--- config.mk ---
export PLATFORM = asap7
export DESIGN_NAME = i2c_slave_regs
export DESIGN_NICKNAME = d
export VERILOG_FILES = /design/src/rtl/i2c_slave_pkg.sv /design/src/rtl/i2c_bus_sync.sv /design/src/rtl/i2c_slave_regs.sv
export SDC_FILE = /design/constraint.sdc
export NUM_CORES = 1
export LEC_CHECK = 0
export BUFFER_PORTS_ARGS = -buffer_cell BUFx4_ASAP7_75t_R
export CORE_MARGIN = 1.2
export CORE_UTILIZATION = 52
export CORNER = BC
export CTS_BUF_LIST = BUFx4_ASAP7_75t_R BUFx8_ASAP7_75t_R
export DETAILED_ROUTE_END_ITERATION = 10
export PLACE_DENSITY = 0.74
export SLEW_MARGIN = 5
export SYNTH_ARGS = -nofsm -noshare
export SYNTH_HDL_FRONTEND = slang
export SYNTH_HIERARCHICAL = 1
export SYNTH_MINIMUM_KEEP_SIZE = 0
export SYNTH_SLANG_ARGS = --single-unit
export TNS_END_PERCENT = 100
--- constraint.sdc ---
# times in ps, capacitances in fF
create_clock -name Clk -period 305 [get_ports Clk]
set_clock_uncertainty 5 [all_clocks]
set_input_delay 15.25 -clock Clk [delete_from_list [all_inputs] [get_ports Clk]]
set_output_delay 15.25 -clock Clk [all_outputs]
set_load 10 [all_outputs]
--- src/rtl/i2c_slave_pkg.sv ---
// Shared constants for the I2C register target: FSM state codes, default device
// address and bit-counter width.
package i2c_slave_pkg;

  localparam logic [7:0] DEV_ID_DEFAULT = 8'h34;
  localparam int unsigned BitCntW = 4;

  typedef logic [3:0] i2c_state_t;

  localparam i2c_state_t StIdle      = 4'd0;
  localparam i2c_state_t StDev       = 4'd1;
  localparam i2c_state_t StDevAck    = 4'd2;
  localparam i2c_state_t StReg       = 4'd3;
  localparam i2c_state_t StRegAck    = 4'd4;
  localparam i2c_state_t StWData     = 4'd5;
  localparam i2c_state_t StWDataAck  = 4'd6;
  localparam i2c_state_t StRData     = 4'd7;
  localparam i2c_state_t StRDataAck  = 4'd8;
  localparam i2c_state_t StWaitStop  = 4'd9;

endpackage

--- src/rtl/i2c_bus_sync.sv ---
// Synchronizes raw SCL/SDA into the system clock and derives SCL edges plus
// START/STOP conditions from the synchronized levels.
module i2c_bus_sync (
  input  logic clk_i,
  input  logic rst_i,
  input  logic scl_i,
  input  logic sda_i,
  output logic sda_o,
  output logic scl_rise_o,
  output logic scl_fall_o,
  output logic start_o,
  output logic stop_o
);

  logic [1:0] scl_sync_q, sda_sync_q;
  logic       scl_hist_q, sda_hist_q;

  // Reset to the idle-bus level so leaving reset never fakes an edge.
  always_ff @(posedge clk_i) begin
    if (rst_i) begin
      scl_sync_q <= 2'b11;
      sda_sync_q <= 2'b11;
      scl_hist_q <= 1'b1;
      sda_hist_q <= 1'b1;
    end else begin
      scl_sync_q <= {scl_sync_q[0], scl_i};
      sda_sync_q <= {sda_sync_q[0], sda_i};
      scl_hist_q <= scl_sync_q[1];
      sda_hist_q <= sda_sync_q[1];
    end
  end

  assign sda_o      = sda_sync_q[1];
  assign scl_rise_o = scl_sync_q[1] & ~scl_hist_q;
  assign scl_fall_o = ~scl_sync_q[1] & scl_hist_q;
  assign start_o    = scl_sync_q[1] & scl_hist_q & sda_hist_q & ~sda_sync_q[1];
  assign stop_o     = scl_sync_q[1] & scl_hist_q & ~sda_hist_q & sda_sync_q[1];

endmodule

--- src/rtl/i2c_slave_regs.sv ---
// I2C register target: device match, register pointer with auto-increment and
// write strobes. Define I2C_SLAVE_READ_EN to add the read (RDATA) path.
module i2c_slave_regs
  import i2c_slave_pkg::*;
#(
  parameter logic [7:0] DEV_ID = DEV_ID_DEFAULT
) (
  input  logic       Clk,
  input  logic       Rst,
  input  logic       i2c_sclk,
  input  logic       i2c_sdat_i,
  output logic       i2c_sdat_oe,
  output logic       reg_wr,
  output logic [7:0] reg_addr,
  output logic [7:0] reg_wdata,
  input  logic [7:0] reg_rdata,
  output logic       busy
);

  localparam logic [BitCntW-1:0] CntOne  = BitCntW'(1);
  localparam logic [BitCntW-1:0] CntByte = BitCntW'(8);
  localparam logic [BitCntW-1:0] CntAck  = BitCntW'(9);

  logic scl_rise, scl_fall, start, stop, sda_s;

  i2c_bus_sync u_sync (
    .clk_i      (Clk),
    .rst_i      (Rst),
    .scl_i      (i2c_sclk),
    .sda_i      (i2c_sdat_i),
    .sda_o      (sda_s),
    .scl_rise_o (scl_rise),
    .scl_fall_o (scl_fall),
    .start_o    (start),
    .stop_o     (stop)
  );

  i2c_state_t         state_q, state_d;
  logic [BitCntW-1:0] bit_cnt_q, bit_cnt_d;
  logic [7:0]         shift_q, shift_d;
  logic [7:0]         addr_q, addr_d;
  logic [7:0]         wdata_q, wdata_d;
  logic               oe_q, oe_d;
  logic               wr_q, wr_d;
  logic               busy_q, busy_d;

`ifndef I2C_SLAVE_READ_EN
  logic unused_rdata;
  assign unused_rdata = ^reg_rdata;
`endif

  always_comb begin
    state_d   = state_q;
    bit_cnt_d = bit_cnt_q;
    shift_d   = shift_q;
    addr_d    = addr_q;
    wdata_d   = wdata_q;
    oe_d      = oe_q;
    wr_d      = 1'b0;
    busy_d    = busy_q;
    if (stop) begin
      state_d   = StIdle;
      bit_cnt_d = '0;
      oe_d      = 1'b0;
      busy_d    = 1'b0;
    end else if (start) begin
      state_d   = StDev;
      bit_cnt_d = '0;
      oe_d      = 1'b0;
    end else if (scl_rise) begin
      case (state_q)
        StDev, StReg, StWData: begin
          shift_d   = {shift_q[6:0], sda_s};
          bit_cnt_d = bit_cnt_q + CntOne;
          if (state_q == StWData && bit_cnt_q == CntByte - CntOne) begin
            wdata_d = {shift_q[6:0], sda_s};
            wr_d    = 1'b1;
          end
        end
        StDevAck, StRegAck, StWDataAck: bit_cnt_d = bit_cnt_q + CntOne;
`ifdef I2C_SLAVE_READ_EN
        StRData: bit_cnt_d = bit_cnt_q + CntOne;
        StRDataAck: begin
          bit_cnt_d = bit_cnt_q + CntOne;
          // Master ACK advances the pointer now so reg_rdata settles before the reload.
          if (sda_s) state_d = StWaitStop;
          else       addr_d  = addr_q + 8'd1;
        end
`endif
        default: ;
      endcase
    end else if (scl_fall) begin
      case (state_q)
        StDev: if (bit_cnt_q == CntByte) begin
          if (shift_q[7:1] != DEV_ID[7:1]) begin
            state_d = StWaitStop;
            busy_d  = 1'b0;
          end
`ifndef I2C_SLAVE_READ_EN
          else if (shift_q[0]) begin
            state_d = StWaitStop;
            busy_d  = 1'b0;
          end
`endif
          else begin
            state_d = StDevAck;
            oe_d    = 1'b1;
            busy_d  = 1'b1;
          end
        end
        StDevAck: if (bit_cnt_q == CntAck) begin
          state_d   = StReg;
          bit_cnt_d = '0;
          oe_d      = 1'b0;
`ifdef I2C_SLAVE_READ_EN
          if (shift_q[0]) begin
            state_d = StRData;
            shift_d = reg_rdata;
            oe_d    = ~reg_rdata[7];
          end
`endif
        end
        StReg: if (bit_cnt_q == CntByte) begin
          state_d = StRegAck;
          addr_d  = shift_q;
          oe_d    = 1'b1;
        end
        StRegAck, StWDataAck: if (bit_cnt_q == CntAck) begin
          state_d   = StWData;
          bit_cnt_d = '0;
          oe_d      = 1'b0;
          if (state_q == StWDataAck) addr_d = addr_q + 8'd1;
        end
        StWData: if (bit_cnt_q == CntByte) begin
          state_d = StWDataAck;
          oe_d    = 1'b1;
        end
`ifdef I2C_SLAVE_READ_EN
        StRData: begin
          if (bit_cnt_q == CntByte) begin
            state_d = StRDataAck;
            oe_d    = 1'b0;
          end else if (bit_cnt_q != '0) begin
            shift_d = {shift_q[6:0], 1'b0};
            oe_d    = ~shift_q[6];
          end
        end
        StRDataAck: if (bit_cnt_q == CntAck) begin
          state_d   = StRData;
          bit_cnt_d = '0;
          shift_d   = reg_rdata;
          oe_d      = ~reg_rdata[7];
        end
`endif
        default: ;
      endcase
    end
  end

  always_ff @(posedge Clk) begin
    if (Rst) begin
      state_q   <= StIdle;
      bit_cnt_q <= '0;
      shift_q   <= '0;
      addr_q    <= '0;
      wdata_q   <= '0;
      oe_q      <= 1'b0;
      wr_q      <= 1'b0;
      busy_q    <= 1'b0;
    end else begin
      state_q   <= state_d;
      bit_cnt_q <= bit_cnt_d;
      shift_q   <= shift_d;
      addr_q    <= addr_d;
      wdata_q   <= wdata_d;
      oe_q      <= oe_d;
      wr_q      <= wr_d;
      busy_q    <= busy_d;
    end
  end

  assign i2c_sdat_oe = oe_q;
  assign reg_wr      = wr_q;
  assign reg_addr    = addr_q;
  assign reg_wdata   = wdata_q;
  assign busy        = busy_q;

endmodule

======== Word level (Yosys, flattened, before mapping) ========
Index checks and enable logic that the tools add are counted.
storage, ports and cells
  register bits ........................... 41
  latch bits .............................. 0
  memory bits (writable) .................. 0
  bits in read-only memories .............. 0
  output and inout port bits .............. 19
  logic and storage cells ................. 111
  memories ................................ 0
cells by class
  $add $sub $neg .......................... 2
  multipliers ............................. 0
  divide/modulo/power cells ............... 0
  order comparisons ....................... 0
  equality and inequality tests ........... 27
  shift operators ......................... 0
  multiplexer cells ....................... 29
  bitwise gates (word level) .............. 15
  reduce and logical (&&, ||, !) cells .... 25
operators with widths
  cell                                                                      number
  4-bit two-way mux                                                         12
  8-bit AND reduction                                                       4
  8-bit two-way mux                                                         3
  4-bit case mux with 5 select lines                                        1
  4-bit by 3-bit equality test with 1-bit output (second input constant)    4
  2-bit inequality test (second input constant)                             8
  8-bit case mux with 2 select lines                                        1
  3-bit inequality test (second input constant)                             4
  1-bit two-way mux                                                         11
  5-bit AND reduction                                                       2
  2-bit nonzero test                                                        5
  3-bit OR reduction                                                        3
  8-bit by 1-bit adder with 8-bit output (second input constant)            1
  4-bit by 2-bit equality test with 1-bit output (second input constant)    2
  4-bit equality test (second input constant)                               2
  2-bit by 1-bit inequality test with 1-bit output (second input constant)  4
  1-bit NOT                                                                 8
  4-bit AND reduction                                                       2
  1-bit AND                                                                 7
  7-bit by 5-bit inequality test with 1-bit output (second input constant)  1
  6-bit nonzero test                                                        1
  2-bit OR reduction                                                        3
  6-bit OR reduction                                                        1
  5-bit nonzero test                                                        1
  7 further kinds                                                           7

======== Longest topological paths before layout ========
Gate-level depths: netlist (run 1).
  depth after elaboration ................. 7
  gate-level depth with buffers ........... 10
  mapped depth without buffers ............ 7

======== Modules after synthesis ========
The synthesis (run 1) kept the hierarchy.
by module, submodules not included
  module          times used  cells each  area each (µm²)
  i2c_slave_regs  1           243         29.073
  i2c_bus_sync    1           21          3.003

======== Worst setup path before layout (run 1) ========
OpenSTA, ideal clock, no wires.
  path type ............................... register -> register
  start ................................... register u_sync.scl_sync_q[1]
  end ..................................... register wdata_q[0], in the netlist reg_wdata[0]
  library setup time ...................... 15.2 ps
  arrival ................................. 232.4 ps
  required time ........................... 284.8 ps
  path slack .............................. 52.4 ps
  stages on the path, launching flop included .. 11
  period minus slack after synthesis ...... 252.6 ps
  cells stage by stage .................... DFFHQNx1 -> NOR2x2 -> AND3x2 -> OR2x2 -> OR5x1 -> BUFx6f -> OR4x1 -> BUFx6f -> BUFx12f -> NAND2x1 -> OA211x2
between the ends
  word-level cells in the longest chain between the ends .. 5
  elaborated cells between the ends (all ways) .. 9
  those cells by class .................... 8 x bitwise; 1 x reduce/logical
ends and longest elaborated chain
  what                                  line                   text
  from (decl)                           i2c_bus_sync.sv:15     logic [1:0] scl_sync_q, sda_sync_q;
  from (signal assigned)                i2c_bus_sync.sv:26     scl_sync_q <= {scl_sync_q[0], scl_i};
  1-bit AND (3 in a row)                i2c_bus_sync.sv:36     assign start_o = scl_sync_q[1] & scl_hist_q & sda_hist_q & ~sda_sync_q[1];
  named net start                       i2c_slave_regs.sv:24   logic scl_rise, scl_fall, start, stop, sda_s;
  1-bit NOT (no source line)            n/a
  5-bit AND reduction (no source line)  n/a
  to (signal assigned)                  i2c_slave_regs.sv:175  wdata_q <= wdata_d;
  to (decl)                             i2c_slave_regs.sv:42   logic [7:0] wdata_q, wdata_d;
The timed path passes the listed nets, and every way through them passes these cells.
A chain may end at the register's enable or synchronous reset.

======== Worst setup path in the final report (run 1) ========
  start ................................... register u_sync.scl_sync_q[1]
  end ..................................... register wdata_q[2], in the netlist reg_wdata[2]
Same word-level chain as after synthesis.

==> run summary, run 1 <==
Die Ht = 10.3 µm
Clock Path Buffers = 2
Die Area = 105 µm²
Max VDD drop = 2280 µV
critical path, cell by cell = NOR2x2, AND3x2, OR2x2, OR5x1, OR4x1, NAND2x1, OA211x2
CP arrival = 286 ps
post-synthesis sequential area ratio = 37.3%
final worst-path cycle share = 84.2%
Non-Filler Instances = 344
DP Wirelength = 392 µm
Placed Cells = 330
final hold viol count = 0
internal power = 0.000274 W
Final GP Congestion = 0.566
status = finished, final reports clean
WS Path Type = reg2reg
synth warn = 33
number of remaining DRC errors = 0
CTS sink cnt = 41
CTS buffer count = 5
# diodes = 0
via count = 2249
routed len/inst = 1.57 µm
Clk pin slew, worst setup/hold paths = 17 ps
share of post-route cells with drive strength above 1 = 36.1%
Antenna Violating Nets Remaining = 0
largest net degree at the start of global routing = 23
cell area after synthesis = 32.1 µm²
Starting Density = 54.6%
PortBufs = 22
Max Freq = 3890 MHz
commonest non-fill, non-tap cell in the layout = INVx1
commonest cells after routing, fill and taps aside = INVx1, DFFHQNx1, BUFx4, NAND2x1, OA211x2
DR WL M4 = 49 µm
Critical Path Source Type = flop
Slew HR = 70.8%
endpoints failing setup = 0
worst hold-check path type = in2reg
net switching component of the power = 0.0000753 W
nets@finish = 299
Flop pwr share = 58.9%
Switching Share = 21.6%
DR top layer = M5
final slew viol count = 0
Netlist cell types = 30
M3 WL post-DR = 253 µm
WL final = 539 µm
max-capacitance violation count = 0
1st-iter DRT viols = 70
worst setup margin = 48.2 ps
Worst-Margin Slew = 93.3 ps
row count = 28
TritonCTS clock tree = built
CP max-delay cell = OR4x1
Clk network pwr share = 36.1%
clock latency on the worst-skew pair = 42 ps
Max stage delay on crit path = 62 ps
total core area = 58.8 µm²
Die W = 10.3 µm
worst slack at placement = 46.1 ps
RSZ-0062 raised after global routing = false
Clk Tree Root Cell = BUFx4
Routed M2 length = 225 µm
number of global-route vias before repair = 2041
Comb pwr share = 5.0%
area growth from synthesis to layout = 11.8%
number of synthesized register bits = 41
Cells after Synth = 264
Synth Area per Inst = 0.122 µm²
Vias/cell = 6.54
LEAKAGE = 23.9 nW
setup TNS = 0 ps
Req. time, crit path = 334 ps
Pwr per Cell Area = 9740 nW/µm²
io pins = 31
Syn Nets = 276
grt ovf = 0
global-route wire length before repair = 916 µm
worst-path fanout max = 16
Critical Path Sink Type = flop
DR pass1 iterations = 4
GRT Resource Usage Total = 6.71%
H-tree depth = 2
fin crit period = 257 ps
==> state kept, by name (all words and copies together), names as in the netlist <==
name and count:
u_sync/sda_hist_q 1, busy 1, i2c_sdat_oe 1, reg_wdata 8, reg_wr 1, bit_cnt_q 4, u_sync/sda_sync_q 2, state_q 4
u_sync/scl_hist_q 1, shift_q 8, u_sync/scl_sync_q 2, reg_addr 8
==> repair_timing <==
| item | in CTS | in global routing |
|---|---|---|
| hold buffers | 6 | 0 |
| setup buffers | 0 | 0 |
| hold endpoints to repair | 9 | 0 |
| gates resized for setup | 0 | 0 |
==> critical path, delay by kind of cell, from the launching register on <==
kind | cells | cell delay (ps)
and+or+nand+nor | 6 | 166
DFF | 1 | 53
AOI/OAI and AO/OA | 1 | 22
==> through the flow <==
| stage | util (%) | cell area, µm² | hold WS (ps) | power (W) |
|---|---|---|---|---|
| final | 61.0 | 35.9 | 3.57 | 0.000349 |
| after global routing | 61.0 | 35.9 | 2.64 | 0.000356 |
| after CTS | 61.0 | 35.9 | 2.48 | 0.000350 |
| after detailed placement | 58.9 | 34.6 | 25.8 | 0.000229 |
| after global placement | 58.9 | 34.6 | 25.6 | 0.000229 |
| after floorplan | - | 32.1 | 14.8 | 0.000227 |
==> logic make-up (layout without fill, tap and decap cells) <==
logic type	Yosys count	count (layout)	share of synthesized area, %
AO/OA/AOI/OAI	71	71	24.2
buffers and inverters	58	82	10.8
flip-flops	41	41	37.3
AND/OR/NAND/NOR	94	94	27.8
==> Yosys cell counts <==
| cell type | instances | area share [%] |
|---|---|---|
| NOR3x1 | 2 | 1.0 |
| AND2x2 | 12 | 3.3 |
| OA21x2 | 20 | 6.4 |
| OR5x1 | 3 | 1.1 |
| BUFx2 | 7 | 1.6 |
| NOR2x1 | 8 | 2.2 |
| BUFx3 | 1 | 0.27 |
| AOI21x1 | 3 | 1.1 |
| AND4x1 | 5 | 1.6 |
| OA211x2 | 23 | 8.4 |
| BUFx12f | 1 | 0.82 |
| AND5x1 | 1 | 0.36 |
| NOR2x2 | 2 | 0.91 |
| AOI211x1 | 2 | 1.1 |
| AND3x1 | 11 | 3.0 |
| INVx3 | 1 | 0.23 |
| OR4x1 | 9 | 2.9 |
| OAI21x1 | 4 | 1.5 |
| INVx2 | 1 | 0.18 |
| BUFx6f | 4 | 1.8 |
| OR3x1 | 9 | 2.5 |
| NAND3x1 | 1 | 0.50 |
| AO21x1 | 17 | 4.6 |
| NAND2x1 | 24 | 6.5 |
| AND3x2 | 2 | 0.64 |
| AO221x1 | 1 | 0.45 |
| OR2x2 | 5 | 1.4 |
| INVx1 | 43 | 5.9 |
| DFFHQNx1 | 41 | 37 |
| AO211x2 | 1 | 0.73 |
==> metal layers <==
| layer | global-route usage (%) | up-vias |
|---|---|---|
| M1 | - | 943 |
| M2 | 15.9 | 1175 |
| M3 | 12.4 | 116 |
| M4 | 2.65 | 15 |
| M5 | 1.81 | 0 |
| M6 | 0 | 0 |
| M7 | 0 | - |
==> power groups by stage <==
stage | Combinational, W | Clock, W | Sequential, W
3_3_place_gp | 0.0000155 | 0 | 0.000213
4_1_cts | 0.0000172 | 0.000127 | 0.000206
3_5_place_dp | 0.0000156 | 0 | 0.000213
6_report | 0.0000173 | 0.000126 | 0.000206
2_1_floorplan | 0.0000142 | 0 | 0.000212
5_1_grt | 0.0000181 | 0.000132 | 0.000206
==> path summary, 6_finish.rpt <==
path	from	endpoint	slack, ps	cells after the start
setup / recovery	u_sync/scl_sync_q[1]	reg_wdata[2]	48	7
hold / removal	Rst	u_sync/scl_sync_q[0]	4	3
setup reg to reg	u_sync/scl_sync_q[1]	reg_wdata[2]	48	7
hold reg to reg	u_sync/sda_sync_q[0]	u_sync/sda_sync_q[1]	26	1
==> area by class of cell <==
| cell class | instances | area [µm²] |
|---|---|---|
| timing repair buffer | 29 | 2.77 |
| sequential | 41 | 12.0 |
| multi-input combinational | 165 | 16.7 |
| clock buffer | 8 | 0.816 |
| fill | 335 | 22.9 |
| tap | 56 | 1.63 |
| inverter | 45 | 2.01 |
Note: power is estimated with default switching activity, not from simulation.
==> run 2: changes to the inputs <==
--- a/config.mk
+++ b/config.mk
@@ -11,7 +11,7 @@
 export CORNER = BC
 export CTS_BUF_LIST = BUFx4_ASAP7_75t_R BUFx8_ASAP7_75t_R
 export DETAILED_ROUTE_END_ITERATION = 10
-export PLACE_DENSITY = 0.74
+export PLACE_DENSITY = 0.77
 export SLEW_MARGIN = 5
 export SYNTH_ARGS = -nofsm -noshare
 export SYNTH_HDL_FRONTEND = slang
==> constraint.sdc (replaced) <==
# times in ps, capacitances in fF
create_clock -name Clk -period 230 [get_ports Clk]
set_clock_uncertainty 5 [all_clocks]
set_input_delay 11.5 -clock Clk [delete_from_list [all_inputs] [get_ports Clk]]
set_output_delay 11.5 -clock Clk [all_outputs]
set_load 10 [all_outputs]
==> run summary, run 2 (synthesized netlist as in run 1, its figures left out) <==
status = finished, final reports clean
Post-CTS Repair Setup Buffers = 0 (unchanged)
final hold viol count = 0 (unchanged)
worst setup margin = 6.27 ps (-41.9 ps)
commonest non-fill, non-tap cell in the layout = INVx1
WS Path Type = reg2reg
final worst-path cycle share = 97.3% (+13 points)
CP arrival = 254 ps (-32 ps)
Max Freq = 4470 MHz (+15%)
Req. time, crit path = 260 ps (-74 ps)
Final GP Congestion = 0.566 (about the same)
CTS sink cnt = 41 (unchanged)
share of post-route cells with drive strength above 1 = 38.8% (+2.7 points)
Die W = 10.3 µm (unchanged)
Clk Tree Root Cell = BUFx4
Die Ht = 10.3 µm (unchanged)
clock latency on the worst-skew pair = 43 ps (about the same)
GRT Resource Usage Total = 6.99% (+0.28 points)
Starting Density = 54.6% (unchanged)
area growth from synthesis to layout = 15.0%
WL final = 578 µm (+7.2%)
DR pass1 iterations = 3 (-1)
via count = 2334 (+3.8%)
Clk pin slew, worst setup/hold paths = 19 ps (+2 ps)
Critical Path Sink Type = flop
number of global-route vias before repair = 2044 (+0.15%)
Pwr per Cell Area = 12200 nW/µm² (+25%)
worst slack at placement = 4.63 ps (-41.4 ps)
Clock Path Buffers = 2 (unchanged)
CTS buffer count = 5 (unchanged)
final slew viol count = 0 (unchanged)
fin util = 62.7% (+1.7 points)
DP Wirelength = 420 µm (+7.3%)
commonest cells after routing, fill and taps aside = INVx1, DFFHQNx1, BUFx4, NAND2x1, OA211x2
nets@finish = 310 (+3.7%)
largest net degree at the start of global routing = 23 (unchanged)
Non-Filler Instances = 355 (+3.2%)
Vias/cell = 6.57 (+0.56%)
max-capacitance violation count = 0 (unchanged)
total core area = 58.8 µm² (unchanged)
PortBufs = 22 (unchanged)
Die Area = 105 µm² (unchanged)
Slew HR = 71.6% (+0.78 points)
# diodes = 0 (unchanged)
Max VDD drop = 3430 µV (+50%)
H-tree depth = 2 (unchanged)
routed len/inst = 1.63 µm (+3.9%)
Worst-Margin Slew = 90.8 ps (-2.51 ps)
worst hold-check path type = in2reg
Antenna Violating Nets Remaining = 0 (unchanged)
global-route wire length before repair = 930 µm (+1.5%)
RSZ-0062 raised after global routing = false
LEAKAGE = 25.4 nW (+6.5%)
endpoints failing setup = 0 (unchanged)
Critical Path Source Type = flop
fin crit period = 224 ps (-33.1 ps)
grt ovf = 0 (unchanged)
1st-iter DRT viols = 41 (-41%)
row count = 28 (unchanged)
io pins = 31 (unchanged)
Placed Cells = 340 (+3.0%)
TritonCTS clock tree = built
worst-path fanout max = 16 (unchanged)
number of remaining DRC errors = 0 (unchanged)
[run 2: changes by cell type in the layout (fill, tap and decap cells not counted)]
cell	delta
BUFx6f	+1
DFFHQNx1	-1
AND3x2	-1
INVx4	+1
INVx2	+2
BUFx4	-3
BUFx3	+9
DFFHQNx2	+1
BUFx2	+1
AND3x4	+1
[run 2: report_power, final]
part           switching, W   total, W  internal [W]  leakage [nW]
Clock             0.0000946   0.000153     0.0000579         0.511
Sequential       0.00000251   0.000272      0.000269          6.59
Combinational     0.0000136  0.0000256     0.0000119          18.3
Total              0.000111   0.000450      0.000339          25.4
[run 2: path summary, 6_finish.rpt]
check                                             to  slack [ps]  cells past startpoint                 start
worst min-delay path            u_sync/scl_sync_q[0]           6                      4              i2c_sclk
worst min register to register  u_sync/sda_sync_q[1]          24                      1  u_sync/sda_sync_q[0]
worst max register to register          reg_wdata[7]           6                      8  u_sync/scl_sync_q[1]
worst max-delay path                    reg_wdata[7]           6                      8  u_sync/scl_sync_q[1]
[run 2: critical path: stages, from the launching register on]
cell      delay (ps)
DFFHQNx2          52
NOR2x2            11
AND3x4            20
OR2x2             17
OR5x1             29
OR4x1             30
BUFx6f            19
NAND2x1            9
OA211x2           20
[run 2: metrics by stage]
step	hold slack [ps]	TNS, ps	total power [W]	area (µm²)
2_1_floorplan	11.0	-74.6	0.000301	32.2
3_3_place_gp	24.9	0	0.000305	35.6
3_5_place_dp	25.0	0	0.000305	35.6
4_1_cts	5.10	0	0.000450	36.9
5_1_grt	4.32	0	0.000459	36.9
6_report	6.19	0	0.000450	36.9
[run 2: cell type report]
class | instances | area [µm²]
fill | 325 | 21.9
tap | 56 | 1.63
clock buffer | 5 | 0.510
timing repair buffer | 40 | 3.78
clock inverter | 3 | 0.204
sequential | 41 | 12.0
inverter | 45 | 2.01
multi-input combinational | 165 | 16.8
[run 2: per-layer routing]
metal	GRT usage [%]	up-vias	share of wire, %	wire (µm)
M7	0	-	0	0
M5	1.97	0	2.6	15
M2	16.7	1232	42	244
M1	-	965	-	-
M3	12.7	122	45	262
M4	2.73	15	9.7	56
M6	0	0	0	0
[run 2: timing repair]
action | in CTS | in global routing
setup endpoints to repair | 0 | 0
endpoints found under the hold margin | 11 | 0
hold buffers | 7 | 0
gates resized for setup | 0 | 0
==> run 3: changes to the inputs <==
--- a/config.mk
+++ b/config.mk
@@ -11,11 +11,10 @@
 export CORNER = BC
 export CTS_BUF_LIST = BUFx4_ASAP7_75t_R BUFx8_ASAP7_75t_R
 export DETAILED_ROUTE_END_ITERATION = 10
+export MAX_ROUTING_LAYER = M5
 export PLACE_DENSITY = 0.77
 export SLEW_MARGIN = 5
 export SYNTH_ARGS = -nofsm -noshare
 export SYNTH_HDL_FRONTEND = slang
-export SYNTH_HIERARCHICAL = 1
-export SYNTH_MINIMUM_KEEP_SIZE = 0
 export SYNTH_SLANG_ARGS = --single-unit
 export TNS_END_PERCENT = 100
==> run summary, run 3 <==
DR pass1 iterations = 4 (+1)
Worst-Margin Slew = 75.1 ps (-15.7 ps)
row count = 28 (unchanged)
Cells after Synth = 259 (-1.9%)
area growth from synthesis to layout = 13.4%
worst hold-check path type = in2reg
post-synth top area cell = DFFHQNx1
Clk pin slew, worst setup/hold paths = 17 ps (-2 ps)
routed len/inst = 1.58 µm (-3.1%)
Syn Nets = 271 (-1.8%)
io pins = 31 (unchanged)
Critical Path Source Type = flop
Die Ht = 10.2 µm (-0.54%)
clock latency on the worst-skew pair = 42 ps (about the same)
CP arrival = 247 ps (-7 ps)
commonest non-fill, non-tap cell in the layout = DFFHQNx1
post-synthesis sequential area ratio = 37.8% (+0.53 points)
Max VDD drop = 2420 µV (-29%)
Starting Density = 54.2% (-0.39 points)
Post-CTS Hold Fix Bufs = 8 (+1)
nets@finish = 300 (-3.2%)
number of remaining DRC errors = 0 (unchanged)
Netlist cell types = 31 (+3.3%)
worst r2r src = state_q[2]
PortBufs = 22 (unchanged)
CTS resizes = 0 (unchanged)
worst slack at placement = 18.2 ps (+13.5 ps)
R2R Path End = reg_addr[0]
CTS buffer count = 5 (unchanged)
ys flop type = DFFHQNx1
final hold viol count = 0 (unchanged)
worst setup margin = 18.4 ps (+12.2 ps)
synth warn = 1 (-97%)
via count = 2293 (-1.8%)
CTS sink cnt = 41 (unchanged)
number of global-route vias before repair = 2052 (+0.39%)
most instantiated cells after synthesis = DFFHQNx1, INVx1, NAND2x1, OA211x2, AO21x1
H-tree depth = 2 (unchanged)
largest net degree at the start of global routing = 18 (-22%)
WS Path Type = reg2reg
fin crit period = 212 ps (-12.2 ps)
Pwr per Cell Area = 12100 nW/µm² (-0.71%)
Critical Path Sink Type = flop
Hold Crit Endpoint = reg_addr[1]
# diodes = 0 (unchanged)
Final GP Congestion = 0.586 (+3.5%)
Post-CTS Repair Setup Buffers = 0 (unchanged)
Clock Path Buffers = 2 (unchanged)
setup TNS = 0 ps (unchanged)
area share of the largest cell type after synthesis = 37.8% (+0.53 points)
PnR Total Power = 0.000435 W (-3.4%)
cell area after synthesis = 31.6 µm² (-1.4%)
hold path start = Rst
1st-iter DRT viols = 100 (+140%)
Max Freq = 4730 MHz (+5.7%)
Reg2Reg Depth = 5 (-3)
Die W = 10.2 µm (-0.54%)
count leader, synth = DFFHQNx1
status = finished, final reports clean
endpoints failing setup = 0 (unchanged)
max-capacitance violation count = 0 (unchanged)
GRT Resource Usage Total = 8.88% (+1.9 points)
commonest cells after routing, fill and taps aside = DFFHQNx1, INVx1, NAND2x1, BUFx4, OA211x2
WL final = 541 µm (-6.4%)
global-route wire length before repair = 908 µm (-2.4%)
Clk Tree Root Cell = BUFx4
DP Wirelength = 392 µm (-6.6%)
LEAKAGE = 23.7 nW (-6.7%)
final worst-path cycle share = 92.0% (-5.3 points)
Slew HR = 76.5% (+4.9 points)
Synth async-reset ratio = 0% (unchanged)
RSZ-0062 raised after global routing = false
Req. time, crit path = 265 ps (+5 ps)
Vias/cell = 6.69 (+1.7%)
worst-path fanout max = 17 (+1)
grt ovf = 0 (unchanged)
Synth Area per Inst = 0.122 µm² (+0.49%)
final slew viol count = 0 (unchanged)
WHS Path Cells = 4 (unchanged)
total core area = 58.4 µm² (-0.69%)
Die Area = 104 µm² (-1.1%)
largest cells by area after synthesis = DFFHQNx1, NAND2x1, OA211x2, INVx1, AO21x1
TritonCTS clock tree = built
Antenna Violating Nets Remaining = 0 (unchanged)
number of synthesized register bits = 41 (unchanged)
FF-to-FF setup slack = 18 ps (+12 ps)
share of post-route cells with drive strength above 1 = 31.4% (-7.4 points)
==> run 3: cell count changes in the layout (fill, tap and decap cells not counted), moves of 3 or more <==
cell	before	now
NAND2x1	24	32
INVx1	43	37
AO32x1	0	5
NOR2x1	8	11
AOI21x1	3	7
OA21x2	20	6
AO21x1	17	14
AND2x2	12	6
OR4x1	9	6
==> run 3: kinds of logic (layout without fill, tap and decap cells) <==
family	after synthesis	in the layout	synth area share [%]
xor gates and xnor gates	1	1	0.553
AOI/OAI and AO/OA	62	62	21.7
DFF	41	41	37.8
and+or+nand+nor	99	99	29.5
buffers and inverters	56	84	10.5
==> run 3: routing by layer <==
layer | track usage (%) | up-vias | part of all wire [%] | routed length (µm)
M7 | - | - | 0 | 0
M6 | - | 0 | 0 | 0
M5 | 2.54 | 0 | 3.1 | 17
M4 | 2.44 | 16 | 8.7 | 47
M3 | 12.7 | 120 | 46 | 250
M2 | 15.6 | 1214 | 42 | 226
M1 | - | 943 | - | -
==> run 3: final cells by class <==
type | instances | area [µm²]
sequential | 41 | 12.0
tap | 56 | 1.63
multi-input combinational | 162 | 16.4
clock inverter | 1 | 0.0583
fill | 329 | 22.5
timing repair buffer | 39 | 3.62
clock buffer | 5 | 0.510
inverter | 39 | 1.74
==> run 3: power by group <==
part / total (W) / leakage (nW) / internal [W] / switching (W)
registers: 0.000273 / 6.57 / 0.000270 / 0.00000262
logic: 0.0000245 / 16.7 / 0.0000113 / 0.0000131
clock network: 0.000138 / 0.413 / 0.0000539 / 0.0000837
total: 0.000435 / 23.7 / 0.000335 / 0.0000994
==> run 3: worst max-delay path, cell delays in order, from the launching register on <==
cell and delay (ps):
DFFHQNx1 62, INVx2 22, AND4x1 18, OA211x2 43
AO32x1 35, OR3x1 20
==> run 3: through the flow <==
| stage | hold WS, ps | cells | area (µm²) | utilization, % |
|---|---|---|---|---|
| final | 6.61 | 343 | 35.9 | 61.4 |
| after detailed placement | 26.0 | 329 | 34.7 | 59.5 |
| after CTS | 4.22 | 343 | 35.9 | 61.4 |
| after floorplan | 11.1 | 259 | 31.6 | - |
| after global routing | 6.09 | 343 | 35.9 | 61.4 |
| after global placement | 25.5 | 329 | 34.7 | 59.5 |
==> run 3: worst max path at each step <==
stage                from            to  slack [ps]  depth (start not counted)
6_report       state_q[2]   reg_addr[0]          18                          5
5_1_grt        state_q[2]   reg_addr[0]          13                          5
4_1_cts        state_q[2]   reg_addr[0]          21                          5
3_5_place_dp   state_q[2]   reg_addr[0]          18                          5
3_3_place_gp   state_q[2]   reg_addr[0]          18                          5
2_1_floorplan  state_q[1]  reg_wdata[7]          28                          8
